<file path="config.mk">
export PLATFORM = asap7
export DESIGN_NAME = tt_um_out_buffer
export DESIGN_NICKNAME = d
export VERILOG_FILES = /design/src/rtl/tt_out_pkg.sv /design/src/rtl/tt_um_requant.sv /design/src/rtl/tt_um_out_buffer.sv
export SDC_FILE = /design/constraint.sdc
export NUM_CORES = 1
export LEC_CHECK = 0
export ABC_AREA = 1
export BUFFER_PORTS_ARGS = -buffer_cell BUFx2_ASAP7_75t_R
export CELL_PAD_IN_SITES_DETAIL_PLACEMENT = 2
export CELL_PAD_IN_SITES_GLOBAL_PLACEMENT = 2
export CORE_MARGIN = 3
export CORE_UTILIZATION = 44
export CORNER = WC
export CTS_CLUSTER_DIAMETER = 10
export DETAILED_ROUTE_END_ITERATION = 8
export PLACE_DENSITY = 0.93
export RECOVER_POWER = 50
export REMOVE_ABC_BUFFERS = 1
export SLEW_MARGIN = 10
export SYNTH_ARGS = -nofsm -noshare
export SYNTH_HDL_FRONTEND = slang
export SYNTH_SLANG_ARGS = --single-unit
</file>
<file path="constraint.sdc">
# times in ps, capacitances in fF
create_clock -name clk -period 1930 [get_ports clk]
set_input_delay 96.5 -clock clk [delete_from_list [all_inputs] [get_ports clk]]
set_output_delay 96.5 -clock clk [all_outputs]
set_load 3 [all_outputs]
</file>
<file path="src/rtl/tt_out_pkg.sv">
// Shared constants and the requantization function for the output buffer.
// The function is also used as the reference by anything modelling it.
package tt_out_pkg;

    localparam int OUT_LEN   = 7;
    localparam int BIT_WIDTH = 8;
    localparam int ROW_W     = 3;

    // Rounding arithmetic right shift with one guard bit, then optional ReLU.
    function automatic logic [BIT_WIDTH-1:0] requant(
        input logic [BIT_WIDTH-1:0] x,
        input logic [2:0]           s,
        input logic                 relu
    );
        logic signed [BIT_WIDTH:0] ext;
        logic signed [BIT_WIDTH:0] rnd;
        logic signed [BIT_WIDTH:0] sh;
        ext = {x[BIT_WIDTH-1], x};
        rnd = '0;
        if (s != 3'd0)
            rnd = (BIT_WIDTH+1)'(1) << (s - 3'd1);
        sh = (ext + rnd) >>> s;
        requant = sh[BIT_WIDTH-1:0];
        if (relu && sh[BIT_WIDTH])
            requant = '0;
    endfunction

endpackage

</file>
<file path="src/rtl/tt_um_requant.sv">
// Combinational requantizer on the buffer write path.
// Shift, round-half-up and optional ReLU of one row result.
module tt_um_requant
    import tt_out_pkg::*;
(
    input  logic [BIT_WIDTH-1:0] data,
    input  logic [2:0]           shift,
    input  logic                 relu,
    output logic [BIT_WIDTH-1:0] result
);

    assign result = requant(data, shift, relu);

endmodule

</file>
<file path="src/rtl/tt_um_out_buffer.sv">
// Ping-pong output buffer behind the ternary mat-vec multiplier.
// One bank fills from the multiplier while the other drains over valid/ready.
module tt_um_out_buffer
    import tt_out_pkg::*;
#(
    parameter int OUT_LEN   = tt_out_pkg::OUT_LEN,
    parameter int BIT_WIDTH = tt_out_pkg::BIT_WIDTH
) (
    input  logic                 clk,
    input  logic                 rst_n,
    input  logic                 in_valid,
    input  logic [ROW_W-1:0]     in_row,
    input  logic [BIT_WIDTH-1:0] in_data,
    input  logic [2:0]           cfg_shift,
    input  logic                 cfg_relu,
    input  logic                 out_ready,
    output logic                 out_valid,
    output logic [BIT_WIDTH-1:0] out_data,
    output logic [ROW_W-1:0]     out_row,
    output logic                 out_last,
    output logic [7:0]           drop_cnt
);

    localparam logic [ROW_W-1:0] LAST_ROW = ROW_W'(OUT_LEN - 1);

    logic [BIT_WIDTH-1:0] mem [2][OUT_LEN];
    logic [1:0]           full;
    logic                 wr_bank;
    logic                 rd_bank;
    logic                 done;
    logic                 idle;
    logic [OUT_LEN-1:0]   mask;
    logic [OUT_LEN-1:0]   mask_nx;
    logic [ROW_W-1:0]     rd_ptr;
    logic [ROW_W-1:0]     ld_ptr;
    logic [2:0]           shift_q;
    logic                 relu_q;

    logic                 wr;
    logic                 row0;
    logic                 wb;
    logic                 wb_full;
    logic                 wen;
    logic                 complete;
    logic                 hs_last;
    logic                 hold;
    logic                 ld;
    logic                 ld_bank;
    logic [2:0]           rq_shift;
    logic                 rq_relu;
    logic [BIT_WIDTH-1:0] rq;

    tt_um_requant u_requant (
        .data   (in_data),
        .shift  (rq_shift),
        .relu   (rq_relu),
        .result (rq)
    );

    // A frame closing this cycle has already handed its bank over.
    always_comb begin
        wr       = in_valid && (in_row <= LAST_ROW);
        row0     = wr && (in_row == '0);
        hs_last  = out_valid && out_ready && out_last;
        wb       = done ? ~wr_bank : wr_bank;
        wb_full  = full[wb] && !(hs_last && (rd_bank == wb));
        wen      = row0 ? !wb_full : (wr && !idle);
        mask_nx  = row0 ? '0 : mask;
        if (wen)
            mask_nx[in_row] = 1'b1;
        complete = wen && (&mask_nx);
        rq_shift = row0 ? cfg_shift : shift_q;
        rq_relu  = row0 ? cfg_relu : relu_q;
    end

    always_comb begin
        hold    = out_valid && !out_ready;
        ld_bank = rd_bank;
        ld_ptr  = rd_ptr;
        ld      = 1'b0;
        if (!out_valid) begin
            ld = full[rd_bank];
        end else if (out_last) begin
            ld_bank = ~rd_bank;
            ld_ptr  = '0;
            ld      = full[~rd_bank];
        end else begin
            ld_ptr = rd_ptr + 1'b1;
            ld     = 1'b1;
        end
    end

    always_ff @(posedge clk) begin
        if (rst_n && wen)
            mem[wb][in_row] <= rq;
    end

    always_ff @(posedge clk) begin
        if (!rst_n) begin
            full      <= '0;
            wr_bank   <= 1'b0;
            rd_bank   <= 1'b0;
            done      <= 1'b0;
            idle      <= 1'b1;
            mask      <= '0;
            rd_ptr    <= '0;
            shift_q   <= '0;
            relu_q    <= 1'b0;
            drop_cnt  <= '0;
            out_valid <= 1'b0;
            out_data  <= '0;
            out_row   <= '0;
            out_last  <= 1'b0;
        end else begin
            done <= complete;
            if (done) begin
                full[wr_bank] <= 1'b1;
                wr_bank       <= ~wr_bank;
            end
            if (hs_last)
                full[rd_bank] <= 1'b0;
            if (row0) begin
                shift_q <= cfg_shift;
                relu_q  <= cfg_relu;
                mask    <= '0;
                idle    <= wb_full;
                if (wb_full && drop_cnt != 8'hFF)
                    drop_cnt <= drop_cnt + 8'd1;
            end
            if (wen) begin
                mask <= complete ? '0 : mask_nx;
                if (complete)
                    idle <= 1'b1;
            end
            if (!hold) begin
                rd_bank   <= ld_bank;
                rd_ptr    <= ld_ptr;
                out_valid <= ld;
                out_row   <= ld ? ld_ptr : '0;
                out_data  <= ld ? mem[ld_bank][ld_ptr] : '0;
                out_last  <= ld && (ld_ptr == LAST_ROW);
            end
        end
    end

endmodule

</file>
**Word-level counts from Yosys, hierarchy flattened**

Memories as Yosys holds them, arrays and structs flattened.
Index checks and enable logic that the tools add are counted.

- Memories: 1
- RAM bits: 112
- Output and inout port bits: 21
- Logic and storage cells: 112
- Input port bits: 19
- Register bits after elaboration: 41

Memory list:

| name | words | bits a word | rd ports | clocked after Yosys merged registers in | write ports | line | text |
|---|---|---|---|---|---|---|---|
| mem | 2 | 56 | 1 | 0 | 1 | tt_um_out_buffer.sv:26 | `logic [BIT_WIDTH-1:0] mem [2][OUT_LEN];` |

- Equal/unequal tests: 3
- Bitwise gates (word level): 8
- Shifts and indexed selects: 2
- Magnitude comparators: 12
- Reduce and logical (&&, ||, !) cells: 25
- Add/subtract/negate cells: 4
- Muxes and demuxes: 43

Operators with widths:

| kind | count |
|---|---|
| 56-bit two-way mux | 1 |
| 8-bit two-way mux | 5 |
| 7-bit two-way mux | 4 |
| 8-bit binary-select mux with 3-bit select | 1 |
| 8-bit demux with 3-bit select | 1 |
| 1-bit two-way mux | 20 |
| 1-bit logical AND | 17 |
| 3-bit two-way mux | 4 |
| 8-bit by 9-bit adder with 9-bit output | 1 |
| 9-bit two-way mux | 1 |
| 1-bit by 3-bit << shifter with 9-bit output (first input constant) | 1 |
| 9-bit by 3-bit >>> shifter with 9-bit output | 1 |
| 8-bit by 1-bit adder with 8-bit output (second input constant) | 1 |
| 4-bit >= comparator (second input constant) | 2 |
| 1-bit by 2-bit < comparator with 1-bit output (second input constant) | 4 |
| 8-bit != test (second input constant) | 1 |
| 3-bit inverter with 4-bit output | 2 |
| 7-bit OR | 1 |
| 7-bit AND reduction | 1 |
| 2-bit two-way mux | 3 |
| 1-bit logical NOT | 4 |
| 3-bit by 4-bit < comparator with 1-bit output (second input constant) | 1 |
| 4-bit by 1-bit < comparator with 1-bit output (second input constant) | 1 |
| 3-bit by 1-bit adder with 3-bit output (second input constant) | 1 |
| other kinds (15) | 18 |

**Depth between registers and ports, before layout**

- Depth in word-level cells: 13
- Mapped depth: 19
- Depth with buffers taken out: 18

**Cells and area by module**

A second synthesis with hierarchy kept.

- Cell total of the unflattened synthesis: 1039
- Area total of the unflattened synthesis: 130.243 µm²

By module, submodules not included:

| module | times used | sequential area each (µm²) | area an instance (µm²) | cells each |
|---|---|---|---|---|
| tt_um_out_buffer | 1 | 44.615 | 115.080 | 901 |
| tt_um_requant | 1 | 0.000 | 15.163 | 138 |

**Worst setup path before layout**

No wires, ideal clock.

- Kind: input-to-reg
- Start point: in in_valid
- End point: mem mem[0][11] in the netlist's numbering
- Arrival: 713.0 ps
- Path buffers: 2
- Library setup time: 30.0 ps
- Required time: 1900.0 ps
- Stages: 18
- Slack: 1187.1 ps
- Cells stage by stage: BUFx5 INVx2 OAI21x1 NAND2x2 NOR2x1 NAND2x1 NAND2x1 AOI21x1 INVx1 FAx1 INVx1 NOR2x1 AO21x1 AO21x1 AOI21x1 OAI21x1 BUFx3 AOI21x1

- Longest elaborated chain between the ends: 10
- Elaborated cells between the ends (all ways): 17
- Classes of those cells: add/sub: 2; shift: 2; mux: 7; reduce/logical: 6

RTL lines:

| item | line | text |
|---|---|---|
| from (decl) | tt_um_out_buffer.sv:11 | `input logic in_valid,` |
| 1-bit logical AND * | tt_um_out_buffer.sv:62 | `wr = in_valid && (in_row <= LAST_ROW);` |
| 1-bit logical AND | tt_um_out_buffer.sv:63 | `row0 = wr && (in_row == '0);` |
| 3-bit two-way mux | -- |  |
| 3-bit by 1-bit subtractor with 3-bit output | tt_out_pkg.sv:21 | `rnd = (BIT_WIDTH+1)'(1) << (s - 3'd1);` |
| 1-bit by 3-bit << shifter with 9-bit output | tt_out_pkg.sv:21 |  |
| 9-bit two-way mux | tt_out_pkg.sv:20 | `if (s != 3'd0)` |
| 8-bit by 9-bit adder with 9-bit output | tt_out_pkg.sv:22 | `sh = (ext + rnd) >>> s;` |
| 9-bit by 3-bit >>> shifter with 9-bit output | tt_out_pkg.sv:22 |  |
| 1-bit logical AND | tt_out_pkg.sv:24 | `if (relu && sh[BIT_WIDTH])` |
| 8-bit two-way mux | tt_out_pkg.sv:24 |  |
| to (decl) | tt_um_out_buffer.sv:26 |  |

Mark *: on every way between the ends. The rest lies on a longest branch, timed or not.

**Worst setup path after layout**

- Start point: reg out_valid
- End point: reg out_data[7]

- Longest elaborated chain between the ends: 6
- Elaborated cells between the ends (all ways): 10
- Classes of those cells: mux: 7; bitwise: 1; reduce/logical: 1; memory: 1

RTL lines:

| item | line | text |
|---|---|---|
| from (decl) | tt_um_out_buffer.sv:17 | `output logic out_valid,` |
| from (signal assigned) | tt_um_out_buffer.sv:138 | `out_valid <= ld;` |
| 1-bit two-way mux or 3-bit two-way mux (tied branches) | tt_um_out_buffer.sv:81 | `if (!out_valid) begin` |
| memory read 2 x 56 bit or 3-bit inverter with 4-bit output (tied branches) | -- |  |
| 8-bit binary-select mux with 3-bit select | tt_um_out_buffer.sv:140 | `out_data <= ld ? mem[ld_bank][ld_ptr] : '0;` |
| 8-bit two-way mux (not written as such) (2 in series) | tt_um_out_buffer.sv:140 |  |
| 8-bit two-way mux | tt_um_out_buffer.sv:140 |  |
| to (signal assigned) | tt_um_out_buffer.sv:140 |  |
| to (decl) | tt_um_out_buffer.sv:18 | `output logic [BIT_WIDTH-1:0] out_data,` |

Parallel ways exist; a longest one is shown, timed or not. The select of a mux whose other input is x is not followed.
A chain may end at the register's enable or synchronous reset.

==> summary.md <==
| Metric | Value |
|---|---|
| Post-DP HPWL | 1930 um |
| Fillers | 1772 |
| Iter 0 DRT Violations | 86 |
| Die area | 523 um2 |
| FF-to-FF path depth | 12 |
| Post-synth ARST share | 0 |
| Placed insts | 1141 |
| Core Footprint | 277 um2 |
| Fmax | 0.954 GHz |
| CTS tree | done |
| CP Cell Sequence | NOR2x1, AND2x2, NOR2x1, BUFx2, INVx1, BUFx2, AOI21x1, OA21x2, OR3x1, OA211x2, AO21x1, AND2x2 |
| Failing checks | slew limit |
| Slew HR | -0.359 |
| Setup WS pre-CTS | 973 ps |
| CTS clk-pin slew, worst paths | 23 ps |
| CP max-delay cell | INVx1 |
| Final max-slew violation count | 67 |
| Max-cap violations | 0 |
| Final Cycle Share | 0.543 |
| Area Growth Syn to Fin | 6.33% |
| PD cells | 1440 mW/mm2 |
| Most frequent cells in the layout | DFFHQNx1, INVx1, AOI21x1 |
| DR pass1 iterations | 4 |
| Detail-routed via count per cell | 7.21 |
| Max Used Layer | M5 |
| First-pass GRT wire length | 4530 um |
| # rows | 61 |
| Yosys top cell area share | 0.356 |
| Worst-Skew Late Latency | 127 ps |
| Clk root buf | BUFx4 |
| Mean area per synthesized cell | 0.122 um2 |
| Sequential cell area fraction in the yosys report | 0.356 |
| Clk buf depth | 2 |
| Final setup violation count | 0 |
| Gpl congestion | 0.529 |
| Crit path depth | 12 |
| Share of layout cells above drive strength 1 | 0.230 |
| Maximum vdd drop | 0.551 mV |
| WL M2 | 1120 um |
| Min-delay worst type | in -> reg |
| H-Tree Depth | 4 |
| Final core utilization | 0.480 |
| DIE WIDTH | 22.9 um |
| Leak pwr | 1700 nW |
| Worst Path Max Fanout | 66 |
| Worst EP required | 2047 ps |
| CTS Hold Bufs | 0 |
| Initial core utilization | 0.451 |
| Worst clock skew | 8.56 ps |
| Routed WL | 2860 um |
| Total gr overflow | 0 |
| RSZ-0062 raised after global routing | no |
| Main synth FF type | DFFHQNx1 |
| Port bufs | 39 |
| Fin worst setup slack | 882 ps |
| CP peak stage delay | 198 ps |
| Clock Sink Count | 153 |
| Post-CTS setup buffers | 0 |
| Antenna Nets Post-Route | 0 |
| Final hold vios | 0 |
| Run status | finished with violations |
| Tmin final | 1048 ps |
| Vias in the first global route | 8462 |
| Critical path class | reg -> reg |
| Synth unique cells | 38 |
| DR vias | 8457 |
| Mapped Area | 125 um2 |
| All-Layer GR Usage | 0.0660 |
| Wire length on M3 | 1550 um |
| Most common cell after layout, fill and taps aside | DFFHQNx1 |
| Yosys reg bits | 153 |
| Hold path depth | 3 |
| # resized after CTS | 0 |
| CP Capture Type | flip-flop |
| Final #Nets | 1059 |
| Mapped Cells | 1023 |
| ANT cells | 0 |
| Top cells by area, synth | DFFHQNx1, AOI21x1, NOR2x1, AO21x1, AND2x2 |
| Crit start category | flip-flop |
| Worst EP arrival | 1165 ps |
| Worst Path Buf+Inv | 3 |
| Cell family with most CP delay | buffers and inverters |
| # DRC | 0 |
| Die Y | 22.9 um |
| Setup TNS Final | 0 ps |
| Worst slew pin tran | 435 ps |
| Largest net degree at the start of global routing | 67 |
| Cell Count, Final, Fillers Out | 1173 |
| Area leader, netlist | DFFHQNx1 |
| CTS buffer count | 17 |
| WL/cell | 2.44 um |
| Ports placed on the boundary | 40 |
| Yosys warns | 1 |
| Wire length on M4 | 130 um |
-- where the power goes --
part	switching, mW	total [mW]	leakage, nW	internal (mW)
logic	0.0158	0.0297	1140	0.0127
clock network	0.0291	0.0768	121	0.0475
registers	0.00262	0.0851	440	0.0820
-- metrics by stage --
| step | hold slack [ps] | area (um2) | total power, mW |
|---|---|---|---|
| 2_1_floorplan | 92.7 | 120 | 0.112 |
| 3_3_place_gp | 94.8 | 128 | 0.116 |
| 3_5_place_dp | 96.1 | 128 | 0.117 |
| 4_1_cts | 19.0 | 133 | 0.192 |
| 5_1_grt | 14.9 | 133 | 0.196 |
| 6_report | 21.7 | 133 | 0.191 |
-- cells in the mapped netlist (4+ instances only) --
library cell	n
DFFHQNx1	153
INVx1	138
AOI21x1	132
NOR2x1	124
AO21x1	86
AND2x2	84
NAND2x1	60
BUFx2	35
OAI21x1	33
AND3x1	29
OA21x2	29
OA211x2	18
NAND3x1	16
OR3x1	13
NAND2x2	9
BUFx6f	8
XOR2x2	8
AO32x1	6
BUFx3	6
OA22x2	4
-- tightest hold or removal path, stage by stage --
cell and delay, ps:
BUFx2 29, NAND2x1 17, AND3x1 24
-- routing by layer --
layer	vias to the layer above	GRT usage
M1	3334	-
M2	4841	0.139
M3	235	0.149
M4	47	0.0129
M5	0	0.0151
M6	0	0
M7	-	0
-- worst paths after layout --
| kind | from | to | slack (ps) |
|---|---|---|---|
| worst min register to register | mem[0][41]$_DFFE_PP_ | mem[0][41]$_DFFE_PP_ | 96 |
| worst max-delay path | out_valid$_SDFFE_PN0N_ | out_data[7]$_SDFFE_PN0N_ | 882 |
| worst min-delay path | out_ready | full[0]$_SDFF_PN0_ | 22 |
| worst max register to register | out_valid$_SDFFE_PN0N_ | out_data[7]$_SDFFE_PN0N_ | 882 |
-- final cells by class --
cell class / count / area, um2 / share of cell area
Multi-Input combinational cell: 673 / 69.0 / 0.518
Sequential cell: 153 / 44.6 / 0.335
Inverter: 142 / 6.30 / 0.0473
Clock buffer: 26 / 5.47 / 0.0411
Timing Repair Buffer: 51 / 3.72 / 0.0279
Tap cell: 122 / 3.56 / 0.0267
Clock inverter: 6 / 0.496 / 0.00372
-- cells by family (layout without fill, tap and decap cells) --
group,after synthesis,count (layout),synth area share
AND/OR/NAND/NOR,346,346,0.265
AO/OA/AOI/OAI,316,316,0.274
buffers and inverters,197,225,0.0908
flip-flops,153,153,0.356
XOR/XNOR,9,9,0.0115
adder cells (fa/ha/maj),2,2,0.00326
-- sequential cells by signal, summed over array words and instances (netlist names) --
signal and cells:
mem 112, rd_ptr 3, wr_bank 1, out_row 3, full 2, rd_bank 1, out_last 1, relu_q 1
shift_q 3, idle 1, out_data 8, out_valid 1, drop_cnt 8, mask 7, done 1
Note: power is estimated with default switching activity, not from simulation.
